==> src/rtl/updown_counter_disp.sv <==
`default_nettype none
// ============================================================================
//  Module   : updown_counter_disp
//  Purpose  : Parametrised up/down counter with synchronous load, wrap or
//             saturate behaviour at the limits and a one-cycle terminal-count
//             pulse. The count is shown in hex on a multiplexed multi-digit
//             7-segment display.
//  Ports    : CLK      - system clock, rising edge
//             RESET    - synchronous active-high reset
//             EN       - count enable, one step per cycle while high
//             UP       - direction, 1 = increment, 0 = decrement
//             LOAD     - synchronous load of LOAD_VAL (beats EN)
//             LOAD_VAL - value to load
//             OUT      - registered count
//             TC       - one-cycle pulse when a step wrapped or was blocked
//             SEGMENT  - registered segments, bit0 = a ... bit6 = g
//             DIGIT    - registered one-hot digit select, bit0 = low nibble
//  Revision : 1.0  initial release
// ============================================================================
module updown_counter_disp #(
    parameter int WIDTH          = 8,
    parameter int DIGITS         = 2,
    parameter int SATURATE       = 0,
    parameter int SCAN_DIV       = 1000,
    parameter int SEG_ACTIVE_LOW = 0
) (
    input  logic              CLK,
    input  logic              RESET,
    input  logic              EN,
    input  logic              UP,
    input  logic              LOAD,
    input  logic [WIDTH-1:0]  LOAD_VAL,
    output logic [WIDTH-1:0]  OUT,
    output logic              TC,
    output logic [6:0]        SEGMENT,
    output logic [DIGITS-1:0] DIGIT
);

    // Counter widths; a one-value range still needs a one-bit register.
    localparam int c_scan_w = (SCAN_DIV > 1) ? $clog2(SCAN_DIV) : 1;
    localparam int c_idx_w  = (DIGITS   > 1) ? $clog2(DIGITS)   : 1;
    localparam int c_pad_w  = 4 * DIGITS;

    localparam logic              c_invert    = (SEG_ACTIVE_LOW != 0);
    localparam logic              c_saturate  = (SATURATE != 0);
    localparam logic [6:0]        c_seg_zero  = 7'h3F;
    localparam logic [DIGITS-1:0] c_dig_first = DIGITS'(1);

    localparam logic [c_scan_w-1:0] c_scan_last = c_scan_w'(SCAN_DIV - 1);
    localparam logic [c_idx_w-1:0]  c_idx_last  = c_idx_w'(DIGITS - 1);

    // ------------------------------------------------------------------------
    // State
    // ------------------------------------------------------------------------
    logic [WIDTH-1:0]    r_out;
    logic                r_tc;
    logic [c_scan_w-1:0] r_scan;
    logic [c_idx_w-1:0]  r_idx;
    logic [6:0]          r_seg;
    logic [DIGITS-1:0]   r_digit;

    // ------------------------------------------------------------------------
    // Counter next-state
    // ------------------------------------------------------------------------
    logic [WIDTH-1:0] w_out_nxt;
    logic             w_tc_nxt;
    logic             w_at_max;
    logic             w_at_min;

    assign w_at_max = &r_out;
    assign w_at_min = (r_out == '0);

    always_comb begin
        w_out_nxt = r_out;
        w_tc_nxt  = 1'b0;
        if (LOAD) begin
            w_out_nxt = LOAD_VAL;
        end else if (EN) begin
            if (UP) begin
                if (w_at_max) begin
                    // Limit step: flag it, then either wrap or stay put.
                    w_tc_nxt  = 1'b1;
                    w_out_nxt = c_saturate ? r_out : '0;
                end else begin
                    w_out_nxt = r_out + WIDTH'(1);
                end
            end else begin
                if (w_at_min) begin
                    w_tc_nxt  = 1'b1;
                    w_out_nxt = c_saturate ? r_out : '1;
                end else begin
                    w_out_nxt = r_out - WIDTH'(1);
                end
            end
        end
    end

    // ------------------------------------------------------------------------
    // Display scan: free-running prescaler advances the digit index
    // ------------------------------------------------------------------------
    logic                w_scan_wrap;
    logic [c_scan_w-1:0] w_scan_nxt;
    logic [c_idx_w-1:0]  w_idx_nxt;

    assign w_scan_wrap = (r_scan == c_scan_last);
    assign w_scan_nxt  = w_scan_wrap ? '0 : r_scan + c_scan_w'(1);

    always_comb begin
        w_idx_nxt = r_idx;
        if (w_scan_wrap) begin
            w_idx_nxt = (r_idx == c_idx_last) ? '0 : r_idx + c_idx_w'(1);
        end
    end

    // ------------------------------------------------------------------------
    // Digit select and nibble pick. The display register is loaded with the
    // digit that the index moves to on this edge, so DIGIT always matches the
    // index and the nibble comes from the count held before this edge.
    // ------------------------------------------------------------------------
    logic [c_pad_w-1:0] w_out_pad;
    logic [3:0]         w_nib;
    logic [DIGITS-1:0]  w_digit_raw;

    // Zero-extension makes digits above WIDTH read as 0.
    assign w_out_pad = c_pad_w'(r_out);

    always_comb begin
        w_nib       = 4'h0;
        w_digit_raw = '0;
        for (int i = 0; i < DIGITS; i++) begin
            if (w_idx_nxt == c_idx_w'(i)) begin
                w_nib          = w_out_pad[4*i +: 4];
                w_digit_raw[i] = 1'b1;
            end
        end
    end

    // ------------------------------------------------------------------------
    // Hex to 7-segment, gfedcba, active-high
    // ------------------------------------------------------------------------
    logic [6:0] w_seg_raw;

    always_comb begin
        w_seg_raw = 7'h00;
        case (w_nib)
            4'h0: w_seg_raw = 7'h3F;
            4'h1: w_seg_raw = 7'h06;
            4'h2: w_seg_raw = 7'h5B;
            4'h3: w_seg_raw = 7'h4F;
            4'h4: w_seg_raw = 7'h66;
            4'h5: w_seg_raw = 7'h6D;
            4'h6: w_seg_raw = 7'h7D;
            4'h7: w_seg_raw = 7'h07;
            4'h8: w_seg_raw = 7'h7F;
            4'h9: w_seg_raw = 7'h6F;
            4'hA: w_seg_raw = 7'h77;
            4'hB: w_seg_raw = 7'h7C;
            4'hC: w_seg_raw = 7'h39;
            4'hD: w_seg_raw = 7'h5E;
            4'hE: w_seg_raw = 7'h79;
            4'hF: w_seg_raw = 7'h71;
            default: w_seg_raw = 7'h00;
        endcase
    end

    // Common-anode boards want both buses inverted; done before the register
    // so the pins come straight from flops.
    logic [6:0]        w_seg_pin;
    logic [DIGITS-1:0] w_digit_pin;

    assign w_seg_pin   = c_invert ? ~w_seg_raw   : w_seg_raw;
    assign w_digit_pin = c_invert ? ~w_digit_raw : w_digit_raw;

    // ------------------------------------------------------------------------
    // Registers
    // ------------------------------------------------------------------------
    always_ff @(posedge CLK) begin
        if (RESET) begin
            r_out   <= '0;
            r_tc    <= 1'b0;
            r_scan  <= '0;
            r_idx   <= '0;
            r_seg   <= c_invert ? ~c_seg_zero  : c_seg_zero;
            r_digit <= c_invert ? ~c_dig_first : c_dig_first;
        end else begin
            r_out   <= w_out_nxt;
            r_tc    <= w_tc_nxt;
            r_scan  <= w_scan_nxt;
            r_idx   <= w_idx_nxt;
            r_seg   <= w_seg_pin;
            r_digit <= w_digit_pin;
        end
    end

    assign OUT     = r_out;
    assign TC      = r_tc;
    assign SEGMENT = r_seg;
    assign DIGIT   = r_digit;

endmodule
`default_nettype wire
==> config.mk <==
export PLATFORM = ihp-sg13g2
export DESIGN_NAME = updown_counter_disp
export DESIGN_NICKNAME = d
export VERILOG_FILES = /design/src/rtl/updown_counter_disp.sv
export SDC_FILE = /design/constraint.sdc
export NUM_CORES = 1
export LEC_CHECK = 0
export BUFFER_PORTS_ARGS = -buffer_cell sg13g2_buf_2
export CAP_MARGIN = 40
export CORE_MARGIN = 17
export CORE_UTILIZATION = 40
export DETAILED_ROUTE_END_ITERATION = 10
export PLACE_DENSITY_LB_ADDON = 0.05
export SYNTH_ARGS = -nofsm -noshare
export SYNTH_HDL_FRONTEND = slang
export SYNTH_SLANG_ARGS = --single-unit
export TNS_END_PERCENT = 10
==> constraint.sdc <==
create_clock -name CLK -period 1.55 [get_ports CLK]
set_input_delay 0.0775 -clock CLK [delete_from_list [all_inputs] [get_ports CLK]]
set_output_delay 0.0775 -clock CLK [all_outputs]
set_load 0.1 [all_outputs]
==> ihp-sg13g2_excerpts/config.mk <==
# From ihp-sg13g2/config.mk (excerpt)
# A value set with ?= is a default, which the design's own settings replace.
export DONT_USE_CELLS += \
sg13g2_lgcp_1 \
sg13g2_sighold \
sg13g2_slgcp_1 \
sg13g2_dfrbp_2
export CORE_MARGIN ?= 17.5
export PLACE_DENSITY ?= 0.65
export MIN_ROUTING_LAYER    ?= Metal2
export MAX_ROUTING_LAYER    ?= Metal5
==> ihp-sg13g2_excerpts/tech.lef <==
# From ihp-sg13g2/lef/sg13g2_tech.lef (excerpt)
LAYER Metal2
  TYPE ROUTING ;
  DIRECTION VERTICAL ;
  PITCH 0.48 ;
  WIDTH 0.20 ;
END Metal2
LAYER Metal3
  TYPE ROUTING ;
  DIRECTION HORIZONTAL ;
  PITCH 0.42 ;
  WIDTH 0.20 ;
END Metal3
LAYER Metal4
  TYPE ROUTING ;
  DIRECTION VERTICAL ;
  PITCH 0.48 ;
  WIDTH 0.20 ;
END Metal4
LAYER Metal5
  TYPE ROUTING ;
  DIRECTION HORIZONTAL ;
  PITCH 0.42 ;
  WIDTH 0.20 ;
END Metal5
# From ihp-sg13g2/lef/sg13g2_stdcell.lef (excerpt)
SITE CoreSite
  CLASS CORE ;
  SIZE 0.48 BY 3.78 ;
END CoreSite
==> ihp-sg13g2_excerpts/setRC.tcl <==
# From ihp-sg13g2/setRC.tcl (excerpt)
# kohm/um and pF/um, for estimates until the routed wires are extracted.
set_layer_rc -layer Metal2 -resistance 2.53519E-03 -capacitance 1.69121E-04
set_layer_rc -layer Metal3 -resistance 1.54329E-03 -capacitance 1.82832E-04
set_layer_rc -layer Metal4 -resistance 6.31424E-04 -capacitance 1.66454E-04
set_layer_rc -layer Metal5 -resistance 6.84051E-04 -capacitance 8.57431E-05
set_wire_rc -signal -resistance 2.07259E-03 -capacitance 1.73072E-04
set_wire_rc -clock -resistance 2.48603E-03 -capacitance 1.44812E-04
==> ihp-sg13g2_excerpts/cells.lib <==
/* Excerpt of the cell library that the flow read, with its values unchanged. Cells: for some kinds
   of gate, the type with the most instances after synthesis. It also covers part of the worst setup
   path after layout. Delay tables are given for some arcs of that path, cut to the rows and columns
   near its slews and loads. Everything else is left out. */
/* ihp-sg13g2/lib/sg13g2_stdcell_typ_1p20V_25C.lib */
library (sg13g2_stdcell_typ_1p20V_25C) {
  delay_model : table_lookup;
  capacitive_load_unit (1,pf);
  leakage_power_unit : "1pW";
  time_unit : "1ns";
  voltage_unit : "1V";
  nom_temperature : 25;
  nom_voltage : 1.2;
  operating_conditions (sg13g2_stdcell_typ_1p20V_25C) {
    process : 1;
    temperature : 25;
    voltage : 1.2;
  }
  lu_table_template (TIMING_DELAY_7x7ds1) {
    variable_1 : input_net_transition;
    variable_2 : total_output_net_capacitance;
  }
  cell (sg13g2_buf_1) {
    area : 7.2576;
    cell_leakage_power : 110.317;
    pin (X) {
      direction : "output";
      function : "A";
      max_capacitance : 0.3;
    }
    pin (A) {
      direction : "input";
      capacitance : 0.00226339;
    }
  }
  cell (sg13g2_buf_8) {
    area : 23.5872;
    pin (X) {
      direction : "output";
      function : "A";
      max_capacitance : 2.4;
      timing () {
        related_pin : "A";
        timing_sense : positive_unate;
        timing_type : combinational;
        cell_rise (TIMING_DELAY_7x7ds1) {
          index_1 ("0.3294, 0.6408, 1.263");
          index_2 ("0.001, 0.1872");
          values ( \
            "0.153844, 0.234287", \
            "0.202884, 0.292883", \
            "0.269509, 0.377137" \
          );
        }
      }
    }
    pin (A) {
      direction : "input";
      capacitance : 0.00856578;
    }
  }
  cell (sg13g2_dfrbpq_1) {
    area : 48.9888;
    cell_leakage_power : 510.516;
    pin (Q) {
      direction : "output";
      function : "IQ";
      max_capacitance : 0.3;
    }
    pin (CLK) {
      direction : "input";
      capacitance : 0.00276968;
    }
    pin (D) {
      direction : "input";
      capacitance : 0.00141962;
    }
    pin (RESET_B) {
      direction : "input";
      capacitance : 0.00508666;
    }
    ff (IQ,IQN) {
      clear : "RESET_B'";
      clocked_on : "CLK";
      next_state : "D";
    }
  }
  cell (sg13g2_nand2_1) {
    area : 7.2576;
    cell_leakage_power : 81.2456;
    pin (Y) {
      direction : "output";
      function : "!(A*B)";
      max_capacitance : 0.3;
    }
    pin (A) {
      direction : "input";
      capacitance : 0.00288593;
    }
    pin (B) {
      direction : "input";
      capacitance : 0.00297812;
    }
  }
  cell (sg13g2_nand3_1) {
    area : 9.072;
    pin (Y) {
      direction : "output";
      function : "!(A*B*C)";
      max_capacitance : 0.3;
      timing () {
        related_pin : "A";
        timing_sense : negative_unate;
        timing_type : combinational;
        cell_fall (TIMING_DELAY_7x7ds1) {
          index_1 ("0.0186, 0.0966");
          index_2 ("0.001, 0.0234");
          values ( \
            "0.0439296, 0.180243", \
            "0.0694206, 0.217081" \
          );
        }
      }
    }
    pin (A) {
      direction : "input";
      capacitance : 0.00287977;
    }
    pin (B) {
      direction : "input";
      capacitance : 0.00300949;
    }
    pin (C) {
      direction : "input";
      capacitance : 0.00297917;
    }
  }
  cell (sg13g2_nor2_1) {
    area : 7.2576;
    cell_leakage_power : 82.9235;
    pin (Y) {
      direction : "output";
      function : "!(A+B)";
      max_capacitance : 0.3;
    }
    pin (A) {
      direction : "input";
      capacitance : 0.00304068;
    }
    pin (B) {
      direction : "input";
      capacitance : 0.00291906;
    }
  }
  cell (sg13g2_nor4_2) {
    area : 21.7728;
    pin (Y) {
      direction : "output";
      function : "!(A+B+C+D)";
      max_capacitance : 0.6;
      timing () {
        related_pin : "B";
        timing_sense : negative_unate;
        timing_type : combinational;
        cell_rise (TIMING_DELAY_7x7ds1) {
          index_1 ("0.0186, 0.0966, 0.174, 0.3294");
          index_2 ("0.001, 0.0468");
          values ( \
            "0.106402, 0.381209", \
            "0.131772, 0.407908", \
            "0.148284, 0.429142", \
            "0.171035, 0.469407" \
          );
        }
      }
    }
    pin (A) {
      direction : "input";
      capacitance : 0.00575888;
    }
    pin (B) {
      direction : "input";
      capacitance : 0.00571716;
    }
    pin (C) {
      direction : "input";
      capacitance : 0.00567206;
    }
    pin (D) {
      direction : "input";
      capacitance : 0.00553397;
    }
  }
  cell (sg13g2_o21ai_1) {
    area : 9.072;
    cell_leakage_power : 126.64;
    pin (Y) {
      direction : "output";
      function : "!((A1+A2)*B1)";
      max_capacitance : 0.3;
      timing () {
        related_pin : "A2";
        timing_sense : negative_unate;
        timing_type : combinational;
        cell_fall (TIMING_DELAY_7x7ds1) {
          index_1 ("0.0186, 0.0966, 0.174");
          index_2 ("0.001, 0.0234");
          values ( \
            "0.0393224, 0.133673", \
            "0.0625656, 0.168741", \
            "0.0752713, 0.197652" \
          );
        }
      }
    }
    pin (A1) {
      direction : "input";
      capacitance : 0.00337155;
    }
    pin (A2) {
      direction : "input";
      capacitance : 0.0033406;
    }
    pin (B1) {
      direction : "input";
      capacitance : 0.00320963;
    }
  }
}
# Word-level counts from Yosys, hierarchy flattened

Memory sizes are Yosys's and may differ from the RTL's. A register that Yosys moved wholly into a read port is not among the register bits.
Index checks and enable logic that the tools add are counted.

Bits in registers: 22
ROM bits: 112
Input bits: 13
Output and inout port bits: 18
Word-level logic and storage cells: 30
Memories: 1

Add/sub/neg operators: 4
Eq/ne operators: 1
Muxes and demuxes: 13
Bitwise operators: 1
Reduce and logical (&&, ||, !) cells: 5

Memory list:

| name            | depth | bits a word | rd ports | clocked after memory_dff | write ports | line | source |
|---|---|---|---|---|---|---|---|
| (no name shown) | 16    | 7           | 1        | 1                        | 0           | 145  | `case (w_nib)` |

Operator list:

| kind                                              | number |
|---|---|
| 2-to-1 mux 8 bit                                  | 5 |
| adder 10 x 1 -> 10 bit (second input constant)    | 1 |
| equality test 10 bit (second input constant)      | 1 |
| adder 8 x 1 -> 8 bit (second input constant)      | 1 |
| zero test 8 bit                                   | 1 |
| AND reduction 8 bit                               | 1 |
| subtractor 8 x 1 -> 8 bit (second input constant) | 1 |
| 2-to-1 mux 1 bit                                  | 7 |
| 2-to-1 mux 4 bit                                  | 1 |
| OR reduction 3 bit                                | 1 |
| nonzero test 2 bit                                | 1 |
| OR reduction 2 bit                                | 1 |
| adder 1 bit (second input constant)               | 1 |
| NOT 1 bit                                         | 1 |

# Longest topological paths before layout

Word-level depth: 5
Depth in mapped cells: 7
Depth with buffers taken out: 5

# Least setup slack after synthesis

OpenSTA, ideal clock, no wires.

Kind: register to register
Start point: reg r_out[0] (netlist: OUT[0])
End point: reg r_seg[1] (netlist: SEGMENT[1])
Setup time: 0.121 ns
Arrival: 1.257 ns
Data required time: 1.429 ns
Setup slack: 0.172 ns
Stages on the path, launching flop included: 7
Path buffers: 2
Period minus slack after synthesis: 1.378 ns
Path through: dfrbpq_1 -> buf_1 -> buf_1 -> mux2_1 -> a22oi_1 -> nand2_1 -> nand3_1

Cells in the longest elaborated chain, start to end: 1

RTL lines:

| what                   | line | source |
|---|---|---|
| start, declared        | 55   | `logic [WIDTH-1:0] r_out;` |
| start signal, assigned | 186  | `r_out <= w_out_nxt;` |
| 2-to-1 mux 4 bit       | 131  | `if (w_idx_nxt == c_idx_w'(i)) begin` |
| end, declared          | 59   | `logic [6:0] r_seg;` |

No other way between the ends.
A chain may end at the register's enable or synchronous reset.

# Worst setup path after layout

Start point: reg r_scan[0]
End point: reg r_seg[2] (netlist: SEGMENT[2])

Cells in the longest elaborated chain, start to end: 3

RTL lines:

| what                   | line | source |
|---|---|---|
| start, declared        | 57   | `logic [c_scan_w-1:0] r_scan;` |
| start signal, assigned | 188  | `r_scan <= w_scan_nxt;` |
| equality test 10 bit   | 105  | `assign w_scan_wrap = (r_scan == c_scan_last);` |
| 2-to-1 mux 1 bit       | 110  | `if (w_scan_wrap) begin` |
| 2-to-1 mux 4 bit       | 131  |  |

No other way between the ends.

# Use of the excerpt's cells after synthesis

Cells by type:

| cell             | number | area (um2) |
|---|---|---|
| dfrbpq_1         | 28     | 1,371.7 |
| o21ai_1          | 20     | 181.4 |
| nor2_1           | 18     | 130.6 |
| nand2_1          | 16     | 116.1 |
| buf_1            | 15     | 108.9 |
| nand3_1          | 12     | 108.9 |
| buf_8            | 1      | 23.6 |
| nor4_2           | 1      | 21.8 |
| other types (23) | 105    | 1,197.2 |
| total            | 216    | 3,260.2 |

# Worst setup path after layout, arc by arc

Loads are pin plus wire capacitance. Wire resistance can move a delay away from a plain table lookup.

Kind: register to register
Launch clock arrival: 0.1887 ns

Arc by arc:

| cell     | arc      | edge in and out | wire delay to the input (ns) | input transition (ns) | load capacitance (pF) | cell delay (ns) |
|---|---|---|---|---|---|---|
| dfrbpq_1 | CLK to Q | rise to rise    | 0.0000                       | 0.0447                | 0.0217                | 0.2291 |
| nand3_1  | A to Y   | rise to fall    | 0.0002                       | 0.0951                | 0.0159                | 0.1667 |
| nor4_2   | B to Y   | fall to rise    | 0.0001                       | 0.1557                | 0.0090                | 0.1933 |
| xnor2_1  | B to Y   | rise to rise    | 0.0000                       | 0.1407                | 0.0377                | 0.3187 |
| buf_8    | A to X   | rise to rise    | 0.0005                       | 0.3324                | 0.0242                | 0.1643 |
| nor2b_2  | B_N to Y | rise to rise    | 0.0001                       | 0.0396                | 0.0049                | 0.1002 |
| o21ai_1  | A2 to Y  | rise to fall    | 0.0000                       | 0.0518                | 0.0021                | 0.0541 |

Arrival: 1.4161 ns
Data required time: 1.6206 ns
Setup slack: 0.2044 ns

==> metrics.csv <==
metric,value,unit
proportion of layout cells with a drive suffix above 1,0.156,
CTS root buf,buf_4,
count of antenna-violating nets left after detailed routing,0,
register area,1370,µm²
number of violations reported at the end of detailed-routing iteration 0,52,
multi-input combinational cell area,1710,µm²
clock sinks,28,
worst slew margin relative to its limit,0.867,
number of filler instances in the final layout,497,
via count of the first global-routing pass,1558,
crit end category,flop,
power density cells,420,nW/µm²
Simple-Gate Fraction of Synth Area,0.259,
transition at the pin with the smallest max-transition slack,332,ps
remaining global-route overflow,0,
proportion of netlist area held by the largest area contributor,0.421,
pin count of the biggest net entering global routing,9,
die span in y,124,µm
crit start category,flop,
H-tree depth,2,
antenna violations before repair,0,
Port-buffer cells,30,
area of the core region,7800,µm²
Total Power,1.61,mW
setup slack on the worst flop-to-flop path,200,ps
total number of yosys warnings,1,
part of the power in registers,0.633,
endpoint of the worst hold path,OUT[0],
wire length per cell after detailed routing,18.9,µm
drt first pass iters,4,
number of register bits inferred by synthesis,28,
post-cts resize count,0,
internal power of the cells,1.23,mW
fin crit period,1350,ps
sequential fraction of the synthesis area,0.421,
number of buffers between clock root and the deepest sink,2,
most frequent standard cell in the layout excluding fill and tap cells,buf_2,
average via count per standard cell,5.29,
die area,15400,µm²
HPWL reported at the end of detailed placement,4210,µm
clock tree from TritonCTS,built,
share of power burned in combinational logic,0.204,
DRC violation count after routing,0,
"Req. time, crit path",1620,ps
final clock skew,7.34,ps
clock network fraction of total power,0.163,
most frequent cells in the layout,"buf_2, dfrbpq_1, tiehi",
Gate Count Post-Synth,216,
max-slew violation total from the final report,0,
R2R depth,6,
final weighted congestion of routability-driven global placement,0.501,
multiplexer fraction of the synthesized cell area,0.0345,
# hold bufs at CTS,0,
Crit Path Max Fanout,7,
startpoint of the lowest-slack hold path,LOAD_VAL[0],
net switching power of the design,0.381,mW
number of diodes added for antenna fixing,0,
sum of negative setup slack,0,ps
Final #Nets,297,
DRT Wirelength,5330,µm
max-fanout violation count,0,
setup repair after global routing missed its margin,false,
Crit path arrival time,1420,ps
clock-pin transition on the worst setup and hold timing paths,50,ps
Skew-Pair Late Insertion Delay,200,ps
post-route fraction of the period consumed by the critical path,0.868,
share of the synthesized area in compound gates (AO/OA/AOI/OAI),0.127,
Post-CTS Setup Repair Bufs,0,
combinational family with the most area after synthesis,simple AND/OR/NAND/NOR gates,
origin of the critical flop-to-flop path,r_scan[0],
top-level port count,31,
post-synthesis xor/xnor area fraction,0.102,
final number of setup-violating endpoints,0,
wire length of the first global-routing pass,8760,µm
number of clock buffers inserted by TritonCTS,5,
achievable frequency,743,MHz
Final Hold Violating Endpoints,0,
FF-to-FF End,SEGMENT[2],
top cells by area in the synthesized netlist,"dfrbpq_1, xor2_1, o21ai_1",
Min-Delay Path Depth,3,
cell taking the most area after synthesis,dfrbpq_1,
growth of design area from synthesis to finish,17.3,%
total leakage power,257,nW
GR Util All Layers,0.0489,
Via Count,1493,
worst hold-check path type,in -> reg,
critical path type,reg -> reg,
post-synthesis instance area,3260,µm²
Placement Rows,23,
Peak VDD IR,3.54,mV
starting density of the core,0.418,
distinct cell type count after synthesis,31,
status,"finished, final reports clean",
Syn Area/Cell,15.1,µm²
num tapcells,0,
switching fraction of total power,0.237,
total of max-cap violations,0,
die width,124,µm
==> layer usage <==
layer	part of all wire	track usage	vias up	wire length, µm
Metal5	0	0	-	0
Metal1	-	-	860	-
Metal3	0.47	0.0823	6	2510
Metal2	0.52	0.117	627	2790
Metal4	0.0053	0	0	28
==> power by group through the flow <==
stage               clock [mW]  sequential (mW)  combinational [mW]
finish                   0.262             1.02               0.327
detailed placement           0             1.03               0.329
global placement             0             1.03               0.330
global route             0.303             1.02               0.358
floorplan                    0             1.12               0.164
CTS                      0.281             1.02               0.330
==> kinds of logic after synthesis <==
logic type,Yosys count
mux,6
other cells,1
flops,28
buf+inv,22
simple gates,93
compound gates,43
xor+xnor,23
==> synthesized netlist by cell type <==
cell type / count
dfrbpq_1: 28
o21ai_1: 20
nor2_1: 18
nand2_1: 16
buf_1: 15
xor2_1: 14
a21oi_1: 13
nand3_1: 12
xnor2_1: 9
nor2b_1: 8
a22oi_1: 7
nand2b_1: 7
and2_1: 6
nor3_1: 6
inv_1: 5
mux2_1: 4
or2_1: 4
and4_1: 3
nand3b_1: 3
or2_2: 3
a21o_1: 2
and3_1: 2
mux2_2: 2
nor4_1: 2
a221oi_1: 1
buf_8: 1
dlygate4sd2_1: 1
nor2b_2: 1
nor4_2: 1
or3_1: 1
tiehi: 1
==> stage by stage <==
stage / hold WS (ps) / std cells / utilization / worst slack (ps) / cell area [µm²]
4_1_cts: 40.5 / 282 / 0.490 / 178 / 3820
3_5_place_dp: 261 / 277 / 0.481 / 191 / 3750
2_1_floorplan: 187 / 243 / - / 172 / 3460
6_report: 52.9 / 282 / 0.490 / 204 / 3820
3_3_place_gp: 262 / 277 / 0.481 / 244 / 3750
5_1_grt: 45.7 / 282 / 0.490 / 62.8 / 3820
==> layout make-up <==
class                   count  share of cell area
multi-input cells         165               0.446
flip-flops and latches     28               0.359
repair buffers             51               0.116
tie cells                  28              0.0531
clock buffers               5              0.0190
inverters                   5             0.00712
==> sequential cells by signal, indices dropped and copies added, names as in the netlist <==
name     count
DIGIT        1
OUT          8
SEGMENT      7
TC           1
r_idx        1
r_scan      10
==> critical path: stages, from the launching register on <==
cell	delay (ps)
dfrbpq_1	230
nand3_1	170
nor4_2	190
xnor2_1	320
buf_8	160
nor2b_2	100
o21ai_1	50
==> how the worst max path moves through the flow <==
stage,to,cells past startpoint,from,slack (ps)
after global routing,SEGMENT[2],6,r_scan[0],60
after detailed placement,SEGMENT[2],6,r_scan[0],190
after CTS,SEGMENT[6],5,r_scan[0],180
after floorplan,SEGMENT[1],6,OUT[0],170
after global placement,SEGMENT[2],6,r_scan[0],240
final,SEGMENT[2],6,r_scan[0],200
Power figures use the tool's default switching activity.
